File: src/rtl/mem_bus_pkg.sv
// Shared bus widths, latency-counter width and FSM state encoding
// for the core-to-memory bridge.
package mem_bus_pkg;

  localparam int ADDR_W = 32;
  localparam int DATA_W = 64;
  localparam int STRB_W = 8;
  localparam int CNT_W  = 32;
  // Wide enough for RD_LATENCY up to 7
  localparam int LAT_W  = 3;

  typedef enum logic [2:0] {
    ST_IDLE    = 3'd0,
    ST_RD_ADDR = 3'd1,
    ST_RD_WAIT = 3'd2,
    ST_WR_REQ  = 3'd3,
    ST_WR_RESP = 3'd4
  } state_e;

endpackage

File: src/rtl/mem_axi_bridge.sv
// Single-outstanding bridge from a simple core request port to split
// AR/AW/W/B memory channels with a fixed read-data latency.
module mem_axi_bridge
  import mem_bus_pkg::*;
#(
  parameter int RD_LATENCY = 1
) (
  input  logic              clock,
  input  logic              reset,
  input  logic              req_valid,
  input  logic [ADDR_W-1:0] req_addr,
  input  logic              req_wen,
  input  logic [DATA_W-1:0] req_wdata,
  input  logic [STRB_W-1:0] req_wstrb,
  output logic              req_ready,
  output logic              resp_valid,
  output logic [DATA_W-1:0] resp_rdata,
  output logic [ADDR_W-1:0] io_awaddr,
  output logic              io_awvalid,
  input  logic              io_awready,
  output logic [DATA_W-1:0] io_wdata,
  output logic [STRB_W-1:0] io_wstrb,
  output logic              io_wvalid,
  input  logic              io_wready,
  input  logic              io_bvalid,
  output logic [ADDR_W-1:0] io_araddr,
  output logic              io_arvalid,
  input  logic              io_arready,
  input  logic [DATA_W-1:0] io_rdata,
  output logic [CNT_W-1:0]  rd_count,
  output logic [CNT_W-1:0]  wr_count
);

  state_e              r_state;
  logic [LAT_W-1:0]    r_lat_cnt;
  logic                r_aw_done;
  logic                r_w_done;
  logic                r_arvalid;
  logic [ADDR_W-1:0]   r_araddr;
  logic                r_awvalid;
  logic [ADDR_W-1:0]   r_awaddr;
  logic                r_wvalid;
  logic [DATA_W-1:0]   r_wdata;
  logic [STRB_W-1:0]   r_wstrb;
  logic                r_resp_valid;
  logic [DATA_W-1:0]   r_resp_rdata;
  logic [CNT_W-1:0]    r_rd_count;
  logic [CNT_W-1:0]    r_wr_count;

  logic w_accept;
  logic w_ar_hs;
  logic w_aw_hs;
  logic w_w_hs;
  logic w_aw_fin;
  logic w_w_fin;
  logic w_lat_hit;

  assign req_ready = (r_state == ST_IDLE);
  assign w_accept  = req_valid & req_ready;
  assign w_ar_hs   = r_arvalid & io_arready;
  assign w_aw_hs   = r_awvalid & io_awready;
  assign w_w_hs    = r_wvalid & io_wready;
  assign w_aw_fin  = r_aw_done | w_aw_hs;
  assign w_w_fin   = r_w_done | w_w_hs;
  // Counter starts at 0 in the first cycle after the AR handshake
  assign w_lat_hit = (r_lat_cnt == LAT_W'(RD_LATENCY - 1));

  always_ff @(posedge clock or posedge reset) begin
    if (reset) begin
      r_state      <= ST_IDLE;
      r_lat_cnt    <= '0;
      r_aw_done    <= 1'b0;
      r_w_done     <= 1'b0;
      r_arvalid    <= 1'b0;
      r_araddr     <= '0;
      r_awvalid    <= 1'b0;
      r_awaddr     <= '0;
      r_wvalid     <= 1'b0;
      r_wdata      <= '0;
      r_wstrb      <= '0;
      r_resp_valid <= 1'b0;
      r_resp_rdata <= '0;
      r_rd_count   <= '0;
      r_wr_count   <= '0;
    end else begin
      r_resp_valid <= 1'b0;
      case (r_state)
        ST_IDLE: begin
          if (w_accept) begin
            if (req_wen) begin
              r_awaddr  <= req_addr;
              r_wdata   <= req_wdata;
              r_wstrb   <= req_wstrb;
              r_awvalid <= 1'b1;
              r_wvalid  <= 1'b1;
              r_aw_done <= 1'b0;
              r_w_done  <= 1'b0;
              r_state   <= ST_WR_REQ;
            end else begin
              r_araddr  <= req_addr;
              r_arvalid <= 1'b1;
              r_state   <= ST_RD_ADDR;
            end
          end
        end
        ST_RD_ADDR: begin
          if (w_ar_hs) begin
            r_arvalid <= 1'b0;
            r_lat_cnt <= '0;
            r_state   <= ST_RD_WAIT;
          end
        end
        // The resp_valid cycle is still spent here so no request lands on it
        ST_RD_WAIT: begin
          if (r_resp_valid) begin
            r_state <= ST_IDLE;
          end else if (w_lat_hit) begin
            r_resp_rdata <= io_rdata;
            r_resp_valid <= 1'b1;
            r_rd_count   <= r_rd_count + 32'd1;
          end else begin
            r_lat_cnt <= r_lat_cnt + 3'd1;
          end
        end
        ST_WR_REQ: begin
          if (w_aw_hs) begin
            r_awvalid <= 1'b0;
            r_aw_done <= 1'b1;
          end
          if (w_w_hs) begin
            r_wvalid <= 1'b0;
            r_w_done <= 1'b1;
          end
          if (w_aw_fin && w_w_fin) begin
            r_state <= ST_WR_RESP;
          end
        end
        ST_WR_RESP: begin
          if (r_resp_valid) begin
            r_state <= ST_IDLE;
          end else if (io_bvalid) begin
            r_resp_valid <= 1'b1;
            r_wr_count   <= r_wr_count + 32'd1;
          end
        end
        default: begin
          r_state   <= ST_IDLE;
          r_arvalid <= 1'b0;
          r_awvalid <= 1'b0;
          r_wvalid  <= 1'b0;
        end
      endcase
    end
  end

  assign resp_valid = r_resp_valid;
  assign resp_rdata = r_resp_rdata;
  assign io_awaddr  = r_awaddr;
  assign io_awvalid = r_awvalid;
  assign io_wdata   = r_wdata;
  assign io_wstrb   = r_wstrb;
  assign io_wvalid  = r_wvalid;
  assign io_araddr  = r_araddr;
  assign io_arvalid = r_arvalid;
  assign rd_count   = r_rd_count;
  assign wr_count   = r_wr_count;

endmodule

File: config.mk
export PLATFORM = ihp-sg13g2
export DESIGN_NAME = mem_axi_bridge
export DESIGN_NICKNAME = d
export VERILOG_FILES = /design/src/rtl/mem_bus_pkg.sv /design/src/rtl/mem_axi_bridge.sv
export SDC_FILE = /design/constraint.sdc
export NUM_CORES = 1
export LEC_CHECK = 0
export BUFFER_PORTS_ARGS = -buffer_cell sg13g2_buf_2
export CELL_PAD_IN_SITES_DETAIL_PLACEMENT = 0
export CELL_PAD_IN_SITES_GLOBAL_PLACEMENT = 1
export CORE_MARGIN = 25
export CORE_UTILIZATION = 36
export DETAILED_ROUTE_END_ITERATION = 16
export PLACE_DENSITY_LB_ADDON = 0.1
export SLEW_MARGIN = 20
export SYNTH_ARGS = -nofsm -noshare
export SYNTH_HDL_FRONTEND = slang
export SYNTH_SLANG_ARGS = --single-unit
export TNS_END_PERCENT = 100
File: constraint.sdc
create_clock -name clock -period 6.5 [get_ports clock]
set_input_delay 0.975 -clock clock [delete_from_list [all_inputs] [get_ports clock]]
set_output_delay 0.975 -clock clock [all_outputs]
set_load 0.05 [all_outputs]
# Word-level counts from Yosys, hierarchy flattened
# Index checks and enable logic that the tools add are counted.
[totals]
elab_cells = 92
ff_bits = 276
rom_bits = 0
latchBits = 0
mem_count = 0
ramBits = 0
[op_classes]
n_reduce_logical = 19
n_lt_le_gt_ge = 0
n_eq_ne = 14
n_div = 0
multipliers = 0
muxes = 31
shifts = 0
add_sub_neg = 3
bitwise_logic = 10
[ops]
columns = ["op", "count"]
rows = [
  ["32-bit by 1-bit adder with 32-bit output (second input constant)", 2],
  ["4-bit AND reduction", 7],
  ["3-bit two-way mux", 7],
  ["2-bit inequality test (second input constant)", 8],
  ["1-bit two-way mux", 15],
  ["3-bit one-hot mux with 4 select lines", 1],
  ["3-bit AND reduction", 4],
  ["1-bit one-hot mux with 3 select lines", 3],
  ["3-bit by 2-bit == test with 1-bit output (second input constant)", 2],
  ["3-bit logical NOT", 2],
  ["1-bit one-hot mux with 2 select lines", 3],
  ["3-bit one-hot mux with 2 select lines", 1],
  ["3-bit OR reduction", 2],
  ["1-bit AND", 4],
  ["2-bit by 1-bit inequality test with 1-bit output (second input constant)", 2],
  ["1-bit inverter", 4],
  ["2-bit nonzero test", 2],
  ["3-bit by 1-bit adder with 3-bit output (second input constant)", 1],
  ["3-bit by 1-bit == test with 1-bit output (second input constant)", 1],
  ["3-bit == test (second input constant)", 1],
  ["2-bit two-way mux", 1],
  ["1-bit OR", 2],
  ["2-bit OR reduction", 1],
  ["1-bit logical AND", 1],
]

# Logic depth before layout (Yosys ltp)
# Gate-level depths: netlist of the first run.
[depth]
word_depth = 5
ltp_mapped = 9
ltp_nobuf = 5

# Least setup slack after synthesis of the first run
# No wires, ideal clock.
[synth_path]
path_type = "input to register"
startpoint = "input port io_bvalid"
endpoint = "register r_wr_count[31] (netlist: wr_count[31])"
arrival_time_ns = 1.925
cell_stages = 7
slack_ns = 4.446
path_buffers = 2
t_required_ns = 6.371
path_cell_list = "nand3b_1 -> nor4_2 -> and3_1 -> buf_8 -> buf_16 -> nand4_1 -> xnor2_1"
[synth_between]
elab_chain_cells = 1
[synth_rtl]
columns = ["element", "line", "text"]
rows = [
  ["start, declared", "mem_axi_bridge.sv:25", "input logic io_bvalid,"],
  ["3-bit AND reduction (no line)", "n/a", ""],
  ["end signal, assigned", "mem_axi_bridge.sv:143", "r_wr_count <= r_wr_count + 32'd1;"],
  ["end, declared", "mem_axi_bridge.sv:48", "logic [CNT_W-1:0] r_wr_count;"],
]
# Every way passes these cells.
# A chain may end at the register's enable or synchronous reset.

==> impl_metrics.json, run 1 <==
{
  "status": "finished clean",
  "vias": 7318,
  "avgSynthCellArea_um2": 27.0,
  "cts_setup_buffers": 0,
  "cts_sinks": 276,
  "grt_max_degree": 9,
  "fin_worst_skew_ps": 6.78,
  "yosys_warnings": 1,
  "worstPathArrival_ps": 2590,
  "syn_to_final_growth_pct": 31.3,
  "cp-start-kind": "input port",
  "crit_required_ps": 6620,
  "setup_violations": 0,
  "routed_via_density": 5.72,
  "taps": 0,
  "dp_hpwl_um": 40900,
  "yosysTopAreaCell": "dfrbpq_1",
  "htreeDepth": 3,
  "synth_top_area_share_pct": 67.5,
  "clock_path_buffers": 3,
  "grt_pass1_wl_um": 68600,
  "fmax_mhz": 406,
  "crit_fanout": 8,
  "fin_cells": 1280,
  "antenna_found_initial": 0,
  "synth_area_leaders": "dfrbpq_1 67%, mux2_1 18%, xnor2_1 3.8%, nand3_1 1.2%, nand2_1 1.2%",
  "drv_fanout": 0,
  "detail-route-antenna-nets": 0,
  "min_from": "rd_count[31]$_DFFE_PP0P_",
  "dpl_worst_slack_ps": 3690,
  "final_design_area_no_fill_um2": 26300,
  "synth_cell_types": 29,
  "layout-drive-gt1-share_pct": 38.8,
  "fin_ws_ps": 4040,
  "place_area_um2": 24300,
  "drc": 0,
  "yosysSeqAreaShare_pct": 67.5,
  "dieArea_um2": 81700,
  "grt_use_total_pct": 7.63,
  "holdBufCountCts": 0,
  "fin_util_pct": 47.7,
  "cpMostUsedCell": "buf_1",
  "io_pins": 445,
  "cts_buffers": 44,
  "grt_overflow": 0,
  "drt_iter0_markers": 320,
  "rr_startpoint": "r_state[1]$_DFFE_PP0P_",
  "clock-root-buffer": "buf_8",
  "io_buffers": 444,
  "fp.dieH_um": 286,
  "gp_congestion": 0.619,
  "period_needed_ps": 2460,
  "clk_pin_slew_worst_paths_ps": 20,
  "wl_um": 49800,
  "core_area_um2": 55100,
  "synth_flop_cell": "dfrbpq_1",
  "drv_slew": 0,
  "ys_seq_elements": 276,
  "rsz0062_at_grt": "false",
  "p_leak_nw": 2000,
  "hold_violations": 0,
  "finalCritPeriodShare_pct": 37.9,
  "path_class": "input port to asynchronous set/reset pin",
  "rows": 62,
  "die_w_um": 286,
  "mappedNetlistNets": 919,
  "synthCells": 743,
  "rrSetupSlack_ps": 4180,
  "layout.nets": 1452,
  "tns_ps": 0,
  "slew_headroom_pct": 84.9,
  "start_util_pct": 36.3,
  "min_path_type": "flop to flop",
  "n_antenna_cell": 0,
  "max_cap_viol_count": 0,
  "setup.worst_path.start": "reset",
  "worstMarginPinSlew_ps": 378,
  "grt_pass1_vias": 8281,
  "mappedNetlistArea_um2": 20000,
  "slowest_delay_ps": 250,
  "peakVddDrop_uv": 2120,
  "post-place-cells": 1230,
  "powerDensity_nw_per_um2": 282,
  "critPathSlowestCell": "buf_1",
  "cts_tree": "built",
  "drt-pass1-iter-count": 6,
  "cts.repair.resized": 0,
  "worstReg2RegEnd": "resp_rdata[14]$_DFFE_PP0P_",
  "rr_worst_depth": 8,
  "clock_latency_ps": 300,
  "worstSetupEndpoint": "io_araddr[16]$_DFFE_PP0P_",
  "wl_per_cell_um": 38.9,
  "crit_chain": "buf_2 > inv_1 > buf_1 > buf_1 > buf_1 > buf_1 > buf_1 > buf_1",
  "end_kind": "asynchronous set/reset pin"
}
-- cell usage in the layout (no fill, tap or decap), drive strengths merged, types with 13 or more instances in the layout --
master	netlist	final
buf	39	575
dfrbpq	276	276
mux2	202	202
nand2	32	32
nand3	27	27
nand4	17	17
nor2	14	14
xnor2	52	52
xor2	13	13
-- Yosys cell counts (all sizes together), types with 7 or more instances --
library cell and instances:
buf 39, nor2 14, dfrbpq 276, xor2 13, and4 8, nand3 27
and2 8, xnor2 52, nand4 17, nand2 32, o21ai 7, mux2 202
inv 7
-- final cells by class --
cell class / count / area (µm²)
multi-input combinational: 421 / 6080
inverter: 7 / 38.1
clock inverter: 1 / 10.9
sequential: 276 / 13500
clock buffer: 49 / 2030
timing repair buffer: 526 / 4620
fill: 3092 / 28800
-- metal layers --
metal / share of wire [%] / wire length (µm) / GRT usage [%] / vias up
Metal5: 0 / 0 / 0 / -
Metal3: 51 / 25200 / 13.9 / 29
Metal4: 0.29 / 143 / 0 / 0
Metal1: - / - / - / 3886
Metal2: 49 / 24400 / 16.9 / 3403
-- report_power, final --
part,internal (mW),switching [mW],total (mW)
registers,3.22,0.234,3.45
logic,0.852,1.62,2.47
clock network,0.993,0.505,1.50
-- worst min path at each step --
stage / endpoint / slack (ps) / cells after the start
after global routing: wr_count[31]$_DFFE_PP0P_ / 290 / 1
final: rd_count[31]$_DFFE_PP0P_ / 270 / 1
after floorplan: r_aw_done$_DFFE_PP0P_ / 260 / 2
after CTS: rd_count[31]$_DFFE_PP0P_ / 280 / 1
after global placement: wr_count[31]$_DFFE_PP0P_ / 270 / 1
after detailed placement: rd_count[31]$_DFFE_PP0P_ / 270 / 1
-- sequential cells by signal, indices dropped and copies added (netlist names) --
register,cells
io_wvalid,1
r_state,3
io_awvalid,1
wr_count,32
r_aw_done,1
io_wdata,64
r_lat_cnt,3
io_wstrb,8
resp_rdata,64
resp_valid,1
r_w_done,1
io_arvalid,1
io_awaddr,32
rd_count,32
io_araddr,32
-- worst max-delay path: cells and delay by family --
kind | cells | cell delay (ps)
buffers and inverters | 8 | 1610
-- per-stage QoR --
stage | total power, mW | hold WS (ps)
2_1_floorplan | 5.19 | 263
3_3_place_gp | 5.96 | 270
3_5_place_dp | 5.96 | 270
4_1_cts | 7.47 | 278
5_1_grt | 7.67 | 288
6_report | 7.42 | 274
-- cells by family (layout without fill, tap and decap cells) --
group | count (synthesis) | after routing | synth area share [%]
AOI/OAI and AO/OA | 15 | 15 | 0.742
DFF | 276 | 276 | 67.5
and+or+nand+nor | 139 | 139 | 6.61
buffers and inverters | 46 | 583 | 2.16
muxes | 202 | 202 | 18.3
xor gates and xnor gates | 65 | 65 | 4.71
Power figures use the tool's default switching activity.
==> run 2: changes to the inputs <==
ABC_AREA = 1   (was default)
clock period = 2.5 ns   (was 6.5 ns; I/O delays follow)
==> impl_metrics.json, run 2 <==
{
  "dp_hpwl_um": 42000,
  "cts_sinks": 276,
  "synth_flop_cell": "dfrbpq_1",
  "slew_headroom_pct": 84.6,
  "grt_pass1_wl_um": 69800,
  "fp.dieH_um": 286,
  "synth_cell_types": 31,
  "internal-power_mw": 13.0,
  "use_metal4_pct": 0,
  "detail-route-antenna-nets": 0,
  "grt_pass1_vias": 8732,
  "tns_ps": 0,
  "cp_num_buf_inv": 5,
  "crit_fanout": 8,
  "worstMarginPinSlew_ps": 386,
  "final_design_area_no_fill_um2": 26600,
  "clk_pin_slew_worst_paths_ps": 30,
  "critPathTopFamily": "buffers and inverters",
  "taps": 0,
  "num-fill-cells": 3161,
  "clockPowerShare_pct": 20.3,
  "synth_top_area_share_pct": 67.3,
  "clock_latency_ps": 310,
  "min_path_type": "input port to flop",
  "core_area_um2": 55200,
  "synth_compound_area_share_pct": 4.46,
  "yosysSeqAreaShare_pct": 67.3,
  "layout.nets": 1599,
  "synthSimpleGateAreaFrac_pct": 8.91,
  "drc": 0,
  "grt_busiest_layer": "Metal2",
  "clock_path_buffers": 3,
  "synth_comb_area_leader": "multiplexers",
  "layout-drive-gt1-share_pct": 37.4,
  "htreeDepth": 3,
  "io_pins": 445,
  "mappedNetlistArea_um2": 20100,
  "combPwrFrac_pct": 33.2,
  "routed_via_density": 5.55,
  "avgSynthCellArea_um2": 23.0,
  "slowest_delay_ps": 260,
  "vias": 7913,
  "gp_congestion": 0.600,
  "drt_iter0_markers": 347,
  "cts_buffers": 44,
  "rows": 62,
  "rsz0062_at_grt": "false",
  "cts.repair.resized": 0,
  "place_area_um2": 24500,
  "synthTopCellsByCount": "276 x dfrbpq_1, 136 x mux2_1, 70 x inv_1",
  "worstPathArrival_ps": 2050,
  "status": "finished clean",
  "netSwitchingPower_mw": 6.20,
  "layout_common_cells": "449 x buf_2, 276 x dfrbpq_1, 136 x mux2_1",
  "wl_um": 50400,
  "swShare_pct": 32.2,
  "powerDensity_nw_per_um2": 724,
  "cts_tree": "built",
  "drv_slew": 0,
  "setup_violations": 0,
  "synthCells": 873,
  "drt-pass1-iter-count": 4,
  "n_antenna_cell": 0,
  "p_seq_share_pct": 46.5,
  "drv_fanout": 0,
  "use_metal3_pct": 13.1,
  "cts_setup_buffers": 0,
  "finalCritPeriodShare_pct": 74.4,
  "start_util_pct": 36.4,
  "period_needed_ps": 1860,
  "ys_seq_elements": 276,
  "synth_area_leaders": "dfrbpq_1 67%, mux2_1 12%, nand2_1 2.5%, a21oi_1 2.4%, nor2_1 2.2%",
  "crit_required_ps": 2680,
  "yosysTopAreaCell": "dfrbpq_1",
  "antenna_found_initial": 0,
  "wl_per_cell_um": 35.3,
  "layout_commonest_cell": "buf_2",
  "fin_worst_skew_ps": 6.84,
  "grt_use_total_pct": 7.75,
  "yosys_warnings": 1,
  "holdBufCountCts": 0,
  "dieArea_um2": 81900,
  "peakVddDrop_uv": 7530,
  "grt_overflow": 0,
  "synthXorXnorAreaFrac_pct": 3.40,
  "synth_mux_area_share_pct": 12.3,
  "cpMostUsedCell": "buf_1",
  "end_kind": "flop",
  "grt_max_degree": 9,
  "p_leak_nw": 1980,
  "clock-root-buffer": "buf_8",
  "cp-start-kind": "flop",
  "crit_chain": "inv_4 > nor2_2 > nand2_2 > inv_4 > nand3_1 > nor2_2 > buf_1 > buf_1 > buf_1 > mux2_1",
  "fmax_mhz": 538,
  "path_class": "flop to flop",
  "synthMostInstantiatedCell": "dfrbpq_1",
  "syn_to_final_growth_pct": 32.2,
  "max_cap_viol_count": 0,
  "hold_violations": 0,
  "grt_use_metal2_pct": 18.4,
  "mappedNetlistNets": 1049,
  "die_w_um": 286,
  "critPathSlowestCell": "buf_1",
  "io_buffers": 444
}
run 2: cell count changes after synthesis, moves of 8 or more:
cell | previous run | this run
xnor2_1 | 52 | 27
nand2_1 | 32 | 69
inv_1 | 7 | 70
a21oi_1 | 3 | 54
mux2_1 | 202 | 136
nand2_2 | 0 | 9
nand4_1 | 17 | 9
o21ai_1 | 7 | 42
nor2_1 | 13 | 60
and4_1 | 8 | 0
nand3_1 | 27 | 14
run 2: tightest hold or removal path, cell delays in order:
cell and delay (ps):
buf_2 60, inv_1 40, a21oi_1 50
run 2: layout make-up:
| class | count | area, µm² | share of cell area (%) |
|---|---|---|---|
| multi-input combinational | 488 | 5840 | 22.0 |
| clock buffer | 49 | 2030 | 7.63 |
| inverter | 76 | 441 | 1.66 |
| sequential | 276 | 13500 | 50.9 |
| timing repair buffer | 537 | 4730 | 17.8 |
| clock inverter | 1 | 10.9 | 0.0410 |
run 2: power by group through the flow:
stage | clock network [mW] | logic, mW | registers [mW]
4_1_cts | 3.96 | 6.49 | 8.97
6_report | 3.91 | 6.39 | 8.94
5_1_grt | 4.12 | 6.77 | 9.10
3_5_place_dp | 0 | 6.46 | 9.01
2_1_floorplan | 0 | 1.73 | 11.6
3_3_place_gp | 0 | 6.47 | 8.98
run 2: layer usage:
metal,wire length (µm),part of all wire [%],vias up
Metal2,26600,53,3658
Metal4,487,0.97,0
Metal1,-,-,4223
Metal3,23300,46,32
Metal5,0,0,-
run 2: cells by family (layout without fill, tap and decap cells):
kind of cell,after synthesis,after routing
XOR/XNOR,47,47
flip-flops,276,276
AND/OR/NAND/NOR,207,207
AO/OA/AOI/OAI,98,98
buffers and inverters,109,663
multiplexers,136,136
run 2: path summary, 6_finish.rpt:
| check | to | from | slack (ps) | cells after the start |
|---|---|---|---|---|
| max | resp_rdata[51]$_DFFE_PP0P_ | r_state[1]$_DFFE_PP0P_ | 640 | 10 |
| min | io_awaddr[16]$_DFFE_PP0P_ | req_addr[16] | 250 | 3 |
| max reg2reg | resp_rdata[51]$_DFFE_PP0P_ | r_state[1]$_DFFE_PP0P_ | 640 | 10 |
| min reg2reg | wr_count[31]$_DFFE_PP0P_ | wr_count[31]$_DFFE_PP0P_ | 270 | 1 |
| max in group asynchronous | rd_count[6]$_DFFE_PP0P_ | reset | 1390 | 6 |
| min in group asynchronous | io_araddr[30]$_DFFE_PP0P_ | reset | 350 | 2 |
run 2: per-stage QoR:
stage / power (mW) / worst slack [ps] / utilization, % / hold WS, ps / instances
2_1_floorplan: 13.3 / 709 / - / 278 / 873
3_3_place_gp: 15.4 / 644 / 44.4 / 266 / 1377
3_5_place_dp: 15.5 / 563 / 44.4 / 271 / 1377
4_1_cts: 19.4 / 568 / 48.1 / 221 / 1427
5_1_grt: 20.0 / 463 / 48.1 / 211 / 1427
6_report: 19.2 / 640 / 48.1 / 253 / 1427
==> run 3: changes to the inputs <==
clock period = 1.8 ns   (was 2.5 ns; I/O delays follow)
==> impl_metrics.json, run 3 (synthesized netlist as in run 2, its figures left out) <==
{
  "htreeDepth": 3,
  "ff_latch_area_um2": 13500,
  "drt_iter0_markers": 299,
  "peakVddDrop_uv": 10300,
  "cts_buffers": 44,
  "crit_fanout": 7,
  "n_antenna_cell": 0,
  "taps": 0,
  "wl_per_cell_um": 34.9,
  "drc": 0,
  "cts_sinks": 276,
  "status": "finished clean",
  "p_leak_nw": 1970,
  "rsz0062_at_grt": "false",
  "crit_chain": "inv_4 > nand3_1 > inv_1 > and3_2 > inv_2 > nor3_2 > nand2_2 > nor2b_2 > and3_1 > xor2_1",
  "path_class": "flop to flop",
  "drv_slew": 0,
  "vias": 7946,
  "critPathTopFamily": "simple AND/OR/NAND/NOR gates",
  "hold_violations": 0,
  "cts_tree": "built",
  "end_kind": "flop",
  "fin_cells": 1447,
  "gp_congestion": 0.595,
  "drt-pass1-iter-count": 4,
  "period_needed_ps": 1580,
  "clk_pin_slew_worst_paths_ps": 30,
  "layout_commonest_cell": "buf_2",
  "detail-route-antenna-nets": 0,
  "min_path_type": "input port to flop",
  "core_area_um2": 55200,
  "clock_path_buffers": 3,
  "dp_hpwl_um": 42100,
  "layout-drive-gt1-share_pct": 38.0,
  "grt_overflow": 0,
  "io_pins": 445,
  "slowest_delay_ps": 220,
  "wl_um": 50500,
  "syn_to_final_growth_pct": 33.9,
  "tns_ps": 0,
  "grt_pass1_wl_um": 70700,
  "fin_util_pct": 48.7,
  "grt_max_degree": 9,
  "worstPathArrival_ps": 1760,
  "grt_pass1_vias": 8831,
  "die_w_um": 286,
  "start_util_pct": 36.4,
  "holdBufCountCts": 0,
  "clock-root-buffer": "buf_8",
  "cp_num_buf_inv": 3,
  "worstMarginPinSlew_ps": 417,
  "crit_required_ps": 1980,
  "antenna_found_initial": 0,
  "slew_headroom_pct": 83.4,
  "max_cap_viol_count": 0,
  "cp-start-kind": "flop",
  "powerDensity_nw_per_um2": 1000,
  "rows": 62,
  "io_buffers": 444,
  "total_power_mw": 26.9,
  "grt_use_total_pct": 7.80,
  "fin_worst_skew_ps": 8.62,
  "layout_common_cells": "453 x buf_2, 276 x dfrbpq_1, 136 x mux2_1",
  "num-fill-cells": 3147,
  "post-place-cells": 1395,
  "clock_latency_ps": 310,
  "fp.dieH_um": 286,
  "finalCritPeriodShare_pct": 87.6,
  "drv_fanout": 0,
  "setup_violations": 0,
  "multi_input_area_um2": 5840,
  "dieArea_um2": 81900,
  "layout.nets": 1619,
  "routed_via_density": 5.49,
  "fmax_mhz": 634,
  "critPathSlowestCell": "and3_2"
}
[run 3: tightest hold or removal path: cells and delay by family]
family | cells | cell delay (ps)
buf+inv | 2 | 100
compound gates | 1 | 50
[run 3: layout make-up]
class | count | share of cell area, %
multi-input cells | 488 | 21.7
clock inverters | 1 | 0.0405
clock buffers | 49 | 7.54
inverters | 76 | 1.64
flip-flops and latches | 276 | 50.3
repair buffers | 557 | 18.8
[run 3: layer usage]
layer   vias to the layer above  global-route usage [%]  routed length (µm)
Metal5                        -                       0                   5
Metal2                     3637                    18.7               26900
Metal4                        2                       0                 377
Metal3                       32                    13.0               23200
Metal1                     4275                       -                   -
[run 3: per-stage QoR]
stage / instance area, µm² / setup slack, ps / hold slack (ps)
finish: 26900 / 223 / 149
floorplan: 20100 / 114 / 278
global route: 26900 / 48.2 / 111
detailed placement: 24800 / 89.8 / 273
global placement: 24800 / 140 / 267
CTS: 26900 / 75.2 / 113
[run 3: final timing paths]
check                                         start                          to  slack (ps)  depth (start not counted)
max                          r_state[0]$_DFFE_PP0P_    wr_count[13]$_DFFE_PP0P_         220                         10
min                                    req_addr[19]   io_awaddr[19]$_DFFE_PP0P_         150                          3
max reg2reg                  r_state[0]$_DFFE_PP0P_    wr_count[13]$_DFFE_PP0P_         220                         10
min reg2reg                wr_count[31]$_DFFE_PP0P_    wr_count[31]$_DFFE_PP0P_         270                          1
max in group asynchronous                     reset  resp_rdata[44]$_DFFE_PP0P_         990                          5
min in group asynchronous                     reset  resp_rdata[23]$_DFFE_PP0P_         220                          2
[run 3: power by group]
part	total, mW	internal [mW]	switching [mW]
combinational	9.06	3.02	6.04
sequential	12.4	11.6	0.797
clock	5.42	3.59	1.83
[run 3: timing repair]
action,4_1_cts,5_1_grt
resized for setup,0,1
setup endpoints to repair,0,20
setup buffers,0,2
endpoints found under the hold margin,0,0
